`config.mk`:
```
export PLATFORM = ihp-sg13g2
export DESIGN_NAME = mult_sequencer
export DESIGN_NICKNAME = d
export VERILOG_FILES = /design/src/rtl/mips_pkg.sv /design/src/rtl/mult_shift_add_dp.sv /design/src/rtl/mult_sequencer.sv
export SDC_FILE = /design/constraint.sdc
export NUM_CORES = 1
export LEC_CHECK = 0
export ABC_CLOCK_PERIOD_IN_PS = 3950
export BUFFER_PORTS_ARGS = -buffer_cell sg13g2_buf_2
export CAP_MARGIN = 20
export CORE_ASPECT_RATIO = 1.2
export CORE_UTILIZATION = 55
export CTS_CLUSTER_DIAMETER = 120
export DETAILED_ROUTE_END_ITERATION = 7
export PLACE_DENSITY = 0.79
export SETUP_SLACK_MARGIN = 0.05
export SYNTH_ARGS = -nofsm -noshare
export SYNTH_HDL_FRONTEND = slang
export SYNTH_SLANG_ARGS = --single-unit
export TNS_END_PERCENT = 30
```
`constraint.sdc`:
```
create_clock -name clk -period 3.95 [get_ports clk]
set_clock_uncertainty 0.2 [all_clocks]
set_input_delay 0.9875 -clock clk [delete_from_list [all_inputs] [get_ports clk]]
set_output_delay 0.9875 -clock clk [all_outputs]
set_load 0.05 [all_outputs]
```
`src/rtl/mips_pkg.sv`:
```
// Shared MIPS core definitions: funct encodings and multiply controller states.
package mips_pkg;

    localparam logic [5:0] FUNCT_MULT  = 6'b011000;
    localparam logic [5:0] FUNCT_MULTU = 6'b011001;
    localparam logic [5:0] FUNCT_MFHI  = 6'b010000;
    localparam logic [5:0] FUNCT_MFLO  = 6'b010010;

    typedef enum logic [1:0] {
        IDLE,
        RUN,
        SIGN,
        DONE
    } mult_state_t;

    function automatic logic is_mul(input logic [5:0] f);
        return (f == FUNCT_MULT) || (f == FUNCT_MULTU);
    endfunction

endpackage

```
`src/rtl/mult_shift_add_dp.sv`:
```
// Radix-2 shift-add multiply datapath: operand latch, accumulator,
// sign correction and HI/LO result registers.
module mult_shift_add_dp
    import mips_pkg::*;
#(
    parameter int WIDTH = 32
) (
    input  logic             clk,
    input  logic             rst,
    input  logic             load,
    input  logic             step,
    input  logic             negate,
    input  logic             commit,
    input  logic             is_signed,
    input  logic [WIDTH-1:0] rs_val,
    input  logic [WIDTH-1:0] rt_val,
    output logic [WIDTH-1:0] hi,
    output logic [WIDTH-1:0] lo
);

    logic [2*WIDTH-1:0] acc;
    logic [WIDTH-1:0]   mcand;
    logic               neg;

    logic [WIDTH-1:0]   mag_rs;
    logic [WIDTH-1:0]   mag_rt;
    logic [WIDTH-1:0]   addend;
    logic [WIDTH:0]     sum;
    logic [2*WIDTH-1:0] prod;

    // The most-negative operand negates to itself, which read unsigned is 2^(W-1).
    always_comb begin
        mag_rs = (is_signed && rs_val[WIDTH-1]) ? -rs_val : rs_val;
        mag_rt = (is_signed && rt_val[WIDTH-1]) ? -rt_val : rt_val;
        addend = acc[0] ? mcand : {WIDTH{1'b0}};
        sum    = {1'b0, acc[2*WIDTH-1:WIDTH]} + {1'b0, addend};
        prod   = (negate && neg) ? -acc : acc;
    end

    always_ff @(posedge clk or posedge rst) begin
        if (rst) begin
            acc   <= '0;
            mcand <= '0;
            neg   <= 1'b0;
            hi    <= '0;
            lo    <= '0;
        end else begin
            if (load) begin
                mcand <= mag_rs;
                acc   <= {{WIDTH{1'b0}}, mag_rt};
                neg   <= is_signed & (rs_val[WIDTH-1] ^ rt_val[WIDTH-1]);
            end else if (step) begin
                acc <= {sum, acc[WIDTH-1:1]};
            end else if (commit) begin
                acc <= prod;
                hi  <= prod[2*WIDTH-1:WIDTH];
                lo  <= prod[WIDTH-1:0];
            end
        end
    end

endmodule

```
`src/rtl/mult_sequencer.sv`:
```
// Multi-cycle mult/multu controller: FSM, iteration counter, pipeline
// stall and mfhi/mflo read port around the shift-add datapath.
module mult_sequencer
    import mips_pkg::*;
#(
    parameter int WIDTH = 32,
    parameter int CNT_W = $clog2(WIDTH) + 1
) (
    input  logic             clk,
    input  logic             rst,
    input  logic             start,
    input  logic [5:0]       funct,
    input  logic [WIDTH-1:0] rs_val,
    input  logic [WIDTH-1:0] rt_val,
    input  logic             rd_req,
    output logic [WIDTH-1:0] rd_data,
    output logic             busy,
    output logic             done,
    output logic             stall,
    output logic [WIDTH-1:0] hi,
    output logic [WIDTH-1:0] lo
);

    localparam logic [CNT_W-1:0] LAST = CNT_W'(WIDTH - 1);

    mult_state_t      state;
    mult_state_t      nxt;
    logic [CNT_W-1:0] count;

    logic accept;
    logic load;
    logic step;
    logic negate;
    logic commit;
    logic is_signed;

    assign accept    = start && is_mul(funct);
    assign is_signed = (funct == FUNCT_MULT);

    always_comb begin
        nxt    = state;
        load   = 1'b0;
        step   = 1'b0;
        negate = 1'b0;
        commit = 1'b0;
        unique case (state)
            IDLE: begin
                if (accept) begin
                    load = 1'b1;
                    nxt  = RUN;
                end
            end
            RUN: begin
                step = 1'b1;
                if (count == LAST) begin
                    nxt = SIGN;
                end
            end
            SIGN: begin
                negate = 1'b1;
                commit = 1'b1;
                nxt    = DONE;
            end
            DONE: begin
                if (accept) begin
                    load = 1'b1;
                    nxt  = RUN;
                end else begin
                    nxt = IDLE;
                end
            end
        endcase
    end

    always_ff @(posedge clk or posedge rst) begin
        if (rst) begin
            state <= IDLE;
            count <= '0;
        end else begin
            state <= nxt;
            if (load) begin
                count <= '0;
            end else if (step) begin
                count <= count + 1'b1;
            end
        end
    end

    assign busy  = (state == RUN) || (state == SIGN);
    assign done  = (state == DONE);
    assign stall = busy & (rd_req | start);

    // HI/LO are written on the edge entering DONE, so a read there sees the new product.
    always_comb begin
        rd_data = '0;
        if (funct == FUNCT_MFHI) begin
            rd_data = hi;
        end else if (funct == FUNCT_MFLO) begin
            rd_data = lo;
        end
    end

    mult_shift_add_dp #(
        .WIDTH(WIDTH)
    ) u_dp (
        .clk      (clk),
        .rst      (rst),
        .load     (load),
        .step     (step),
        .negate   (negate),
        .commit   (commit),
        .is_signed(is_signed),
        .rs_val   (rs_val),
        .rt_val   (rt_val),
        .hi       (hi),
        .lo       (lo)
    );

endmodule

```
==> flow_metrics.py, run 1 <==
metrics = {
    "clock_tree": {
        "clk_latency_ns": 0.38,
        "ctsHoldBuffers": 0,
        "cts_num_sinks": 169,
        "cts_buffers": 49,
        "cts_tree": "built",
        "clk_pin_slew_ns": 0.03,
        "cts_root_buf": "buf_8",
        "htreeDepth": 5,
        "cts_resized": 0,
        "clockBufferDepth": 3,
        "postCtsSetupBuffers": 0,
    },
    "global_routing": {
        "antenna_found_initial": 0,
        "grt-ovfl-total": 0,
        "grt_usage_pct": 12.2,
        "first_global_vias": 13200,
        "grt_max_degree": 17,
        "grt_pass1_wl_um": 89600,
    },
    "die": {
        "die_area_mm2": 0.0615,
        "die_x_um": 229,
        "io_pins": 173,
        "rows": 61,
        "coreArea_mm2": 0.0447,
        "die_h_um": 268,
        "tap_cells": 0,
        "initial_utilization_pct": 55.7,
    },
    "route": {
        "drc": 0,
        "vias": 14100,
        "top_layer": "Metal5",
        "viasPerCell": 6.71,
        "drtAntennaViolNets": 0,
        "firstDrtPassIters": 5,
        "drt-metal2-wl_um": 28800,
        "routedWlPerCell_um": 27.6,
        "wl_um": 58000,
        "wl_metal3_um": 24400,
        "drtIter0Drc": 1067,
        "wl_metal4_um": 4610,
    },
    "layout": {
        "drive_gt1_share_pct": 11.2,
        "area_growth_pct": 9.88,
        "diodes": 0,
        "fillCellCount": 2406,
        "area.sequential_mm2": 0.00828,
        "finalNonFillerCells": 2101,
        "final_design_area_no_fill_mm2": 0.0274,
        "finalNetCount": 2168,
        "post-route-util_pct": 61.2,
        "multi_input_area_mm2": 0.0144,
    },
    "synthesis": {
        "synth_cell_types": 34,
        "yosys_warnings": 1,
        "netlist_area_mm2": 0.0249,
        "postSynthAreaPerCell_um2": 12.9,
        "synth_area_leaders": "dfrbpq_1, o21ai_1, nand2_1, xnor2_1, nor2_1",
        "synthFlopType": "dfrbpq_1",
        "synth_largest_area_cell": "dfrbpq_1",
        "synth_nets": 2009,
        "synth.top_cell.area_share_pct": 33.2,
        "postSynthCellCount": 1935,
        "yosys_register_bits": 169,
        "yosysSeqAreaShare_pct": 33.2,
    },
    "place": {
        "place_hpwl_um": 46200,
        "place_congestion": 0.508,
        "placed_cells": 2043,
        "portBuffers": 172,
        "place_area_mm2": 0.0258,
    },
    "sta": {
        "setup-tns-final_ns": 0,
        "drv_fanout": 1,
        "worstMarginPinSlew_ns": 0.482,
        "drv_slew": 0,
        "hold_violations": 0,
        "fmax_mhz": 299,
        "rsz0062_at_grt": "no",
        "finalSetupViolations": 0,
        "min_period_ns": 3.34,
        "relSlewSlack_pct": 80.8,
        "min_period_over_period_pct": 84.5,
    },
    "critical_path": {
        "cp_slowest_cell": "nand2b_1",
        "path_cells": "buf_2, nor2_1, nand2_1, nor2_1, nand2b_1, buf_1, nor2_1, buf_2",
        "worstPathArrival_ns": 2.15,
        "crit_top_cell": "nor2_1",
        "cp_num_buf_inv": 3,
        "reg2reg_depth": 17,
        "critical_path.top_delay_family": "simple AND/OR/NAND/NOR gates",
        "path_depth": 8,
        "critPathMaxStageDelay_ns": 0.36,
        "end_kind": "primary output",
        "critPathLaunchType": "primary input",
        "path_class": "in -> out",
        "critPathRequiredTime_ns": 2.76,
        "cp_max_fo": 8,
    },
    "pwr": {
        "p_per_area_mw_per_mm2": 316,
        "ir_worst_vdd_uv": 5860,
        "p_leak_nw": 1240,
        "power_mw": 8.64,
    },
    "status": {
        "violations": "max-fanout violations",
        "outcome": "finished with violations",
    },
    "worst_hold_path": {
        "hold_depth": 2,
        "hold_path_class": "reg -> reg",
    },
    "flow_run": {
        "cap_violations": 0,
    },
}
==> synth_stat cells (4+ instances only) <==
cell type / n
a21o_1: 22
a21oi_1: 120
a221oi_1: 29
a22oi_1: 40
and2_1: 28
and3_1: 8
buf_1: 201
buf_2: 27
buf_4: 12
buf_8: 5
dfrbpq_1: 169
inv_1: 50
mux2_1: 20
nand2_1: 249
nand2b_1: 28
nand3_1: 45
nand3b_1: 6
nand4_1: 19
nor2_1: 211
nor2b_1: 58
nor3_1: 42
nor4_1: 17
nor4_2: 4
o21ai_1: 279
or2_1: 23
or3_1: 7
or4_1: 12
xnor2_1: 110
xor2_1: 86
==> routing by layer <==
layer | vias to the layer above | GRT usage, %
Metal5 | - | 0
Metal4 | 20 | 0.511
Metal2 | 6448 | 31.1
Metal3 | 733 | 18.4
Metal1 | 6889 | -
==> tightest hold or removal path: stages, from the launching register on <==
cell	delay, ns
dfrbpq_1	0.18
nand2_1	0.04
o21ai_1	0.04
==> state kept, by name (all words and copies together) (netlist names) <==
name,count
u_dp.neg,1
u_dp.mcand,32
u_dp.acc,64
u_dp.hi,32
u_dp.lo,32
count,6
state,2
==> metrics by stage <==
step | hold WS, ns | setup slack (ns)
after CTS | 0.0951 | 0.580
after global placement | 0.0832 | 0.622
after global routing | 0.112 | 0.455
final | 0.0912 | 0.611
after detailed placement | 0.0874 | 0.536
after floorplan | 0.0710 | 0.861
==> where the power goes <==
group / switching (mW) / internal [mW] / total (mW)
Sequential: 0.521 / 3.19 / 3.71
Combinational: 1.97 / 1.15 / 3.13
Clock: 0.589 / 1.21 / 1.80
==> cell usage in the layout, fill, tap and decap left out, drive strengths merged <==
cell / instances
o21ai: 279
nand2: 250
and4: 2
nand4: 19
or2: 23
a21oi: 120
or4: 12
and2: 28
xnor2: 110
mux2: 20
buf: 402
nand3b: 6
inv: 59
or3: 7
nor2: 213
nor4: 21
nor3: 44
a21o: 22
nor2b: 58
xor2: 86
nand2b: 29
a221oi: 29
and3: 8
dfrbpq: 169
a22oi: 40
nand3: 45
==> cell type report <==
type                            count  area share (%)
Timing Repair Buffer              353            10.6
Clock buffer                       49            5.50
Sequential cell                   169            30.2
Clock inverter                      9           0.179
Inverter                           50            1.00
Multi-Input combinational cell   1471            52.5
==> worst paths after layout <==
kind,start,to,slack [ns]
hold / removal,u_dp.hi[28],u_dp.hi[28],0.09
setup reg to reg,u_dp.acc[0],u_dp.acc[60],0.82
setup / recovery,funct[5],rd_data[1],0.61
min in group asynchronous,rst,u_dp.mcand[28],0.84
max in group asynchronous,rst,u_dp.mcand[12],2.00
hold reg to reg,u_dp.hi[28],u_dp.hi[28],0.09
==> cell families (layout without fill, tap and decap cells) <==
kind of cell	Yosys count	after routing	synth area share [%]
xor gates and xnor gates	196	196	11.4
DFF	169	169	33.2
buffers and inverters	295	461	9.11
muxes	20	20	1.46
and+or+nand+nor	765	765	25.7
AOI/OAI and AO/OA	490	490	19.1
(Power assumes the default switching activity.)
==> run 2, diff against run 1 <==
ABC_CLOCK_PERIOD_IN_PS = 2700   (was 3950)
clock period = 2.7 ns   (was 3.95 ns; I/O delays follow)
==> run 2 against run 1 <==
Effect of this change:
- the run still ends with max-fanout violations unresolved
- critical endpoint is now rd_data[9]
- critical path depth up 1
- wire length increased by 2.2%
- worst hold slack got worse by 0.0026 ns
- sequential power grew 45%
- final cell count rose by 4.3%
==> flow_metrics.py, run 2 (same netlist as run 1, synthesis figures left out) <==
metrics = {
    "status": {
        "outcome": "finished with violations",
        "violations": "max-fanout violations",
    },
    "pwr": {
        "ir_worst_vdd_uv": 9440,
        "p_leak_nw": 1190,
        "p_per_area_mw_per_mm2": 455,
        "power_mw": 12.8,
    },
    "sta": {
        "fmax_mhz": 392,
        "drv_slew": 0,
        "setup_ws_ns": 0.148,
        "worstMarginPinSlew_ns": 0.369,
        "drv_fanout": 1,
        "min_period_ns": 2.55,
        "finalSetupViolations": 0,
        "relSlewSlack_pct": 85.3,
        "rsz0062_at_grt": "yes",
        "hold_violations": 0,
        "min_period_over_period_pct": 94.5,
    },
    "die": {
        "io_pins": 173,
        "initial_utilization_pct": 55.7,
        "coreArea_mm2": 0.0447,
        "die_x_um": 229,
        "die_h_um": 268,
        "die_area_mm2": 0.0615,
        "tap_cells": 0,
        "rows": 61,
    },
    "place": {
        "place_area_mm2": 0.0265,
        "place_congestion": 0.506,
        "portBuffers": 172,
        "place_hpwl_um": 47400,
        "place_ws_ns": -0.0698,
    },
    "layout": {
        "multi_input_area_mm2": 0.0144,
        "area_growth_pct": 12.9,
        "top_register": "u_dp.acc",
        "drive_gt1_share_pct": 11.9,
        "fillCellCount": 2380,
        "finalNetCount": 2259,
        "diodes": 0,
        "final_cell_mix": "o21ai_1, buf_1, nand2_1",
        "largest_reg_flops": 64,
        "area.sequential_mm2": 0.00828,
        "final_design_area_no_fill_mm2": 0.0281,
        "post-route-util_pct": 62.9,
        "layout_commonest_cell": "o21ai_1",
    },
    "clock_tree": {
        "clk_pin_slew_ns": 0.03,
        "clk_latency_ns": 0.38,
        "htreeDepth": 5,
        "cts_buffers": 49,
        "cts_root_buf": "buf_8",
        "cts_num_sinks": 169,
        "cts_tree": "built",
        "clockBufferDepth": 3,
    },
    "route": {
        "routedWlPerCell_um": 27.0,
        "wl_um": 59300,
        "drc": 0,
        "firstDrtPassIters": 5,
        "viasPerCell": 6.57,
        "drtIter0Drc": 967,
        "vias": 14400,
        "drtAntennaViolNets": 0,
    },
    "critical_path": {
        "critPathLaunchType": "primary input",
        "path_class": "in -> out",
        "cp_slowest_cell": "nand2b_1",
        "cp_max_fo": 8,
        "end_kind": "primary output",
        "critPathRequiredTime_ns": 1.82,
        "path_cells": "buf_2, nor2_1, nand2_1, nor2_1, nand2b_1, buf_8, buf_4, nor2_1, buf_2",
        "worstPathArrival_ns": 1.68,
        "critPathMaxStageDelay_ns": 0.19,
        "reg2reg_depth": 13,
        "crit_top_cell": "nor2_1",
    },
    "global_routing": {
        "grt_usage_pct": 12.4,
        "grt_pass1_wl_um": 90900,
        "grt_max_degree": 17,
        "antenna_found_initial": 0,
        "grt-ovfl-total": 0,
        "first_global_vias": 13600,
    },
    "flow_run": {
        "cap_violations": 0,
    },
    "worst_hold_path": {
        "hold_depth": 2,
        "hold_path_class": "reg -> reg",
    },
}
-- run 2: changes by cell type in the layout (fill, tap and decap cells not counted), moves of 2 or more --
cell | previous run | this run
nor3_1 | 42 | 40
nor3_2 | 2 | 4
buf_2 | 174 | 187
buf_4 | 1 | 5
nor4_1 | 17 | 15
buf_1 | 177 | 251
nor4_2 | 4 | 6
-- run 2: stage by stage --
stage	TNS, ns	std cells	hold WS [ns]
3_5_place_dp	-0.160	2127	0.0876
2_1_floorplan	-0.204	1935	0.0710
6_report	0	2192	0.0886
3_3_place_gp	0	2127	0.0723
5_1_grt	0	2192	0.112
4_1_cts	0	2185	0.0950
-- run 2: timing repair --
action                                  CTS  global route
hold buffers                              0             0
resized for setup                         0            16
endpoints found under the setup margin    0            34
setup buffers                             0             7
-- run 2: cell type report --
type	instances	share of cell area (%)
clock inverter	9	0.174
timing repair buffer	444	12.8
inverter	50	0.974
multi-input combinational	1471	51.2
sequential	169	29.4
clock buffer	49	5.35
-- run 2: path summary, 6_finish.rpt --
check	to	startpoint	slack (ns)
max	rd_data[9]	funct[5]	0.15
min	u_dp.mcand[23]	u_dp.mcand[23]	0.09
max reg2reg	u_dp.acc[56]	u_dp.acc[12]	0.20
min reg2reg	u_dp.mcand[23]	u_dp.mcand[23]	0.09
max in group asynchronous	u_dp.lo[8]	rst	1.18
min in group asynchronous	u_dp.mcand[5]	rst	0.55
-- run 2: power breakdown --
group	internal [mW]	switching, mW
combinational	1.79	3.00
sequential	4.67	0.712
clock	1.77	0.862
-- run 2: per-layer routing --
metal   vias to the layer above  track usage [%]  wire, µm
Metal1                     7069                -         -
Metal2                     6513             31.3     29200
Metal3                      790             18.5     24500
Metal4                       23            0.919      5400
Metal5                        -           0.0400       165
-- run 2: worst max-delay path, delay by kind of cell --
| kind | cells | cell delay (ns) |
|---|---|---|
| simple gates | 5 | 0.53 |
| buf+inv | 4 | 0.47 |
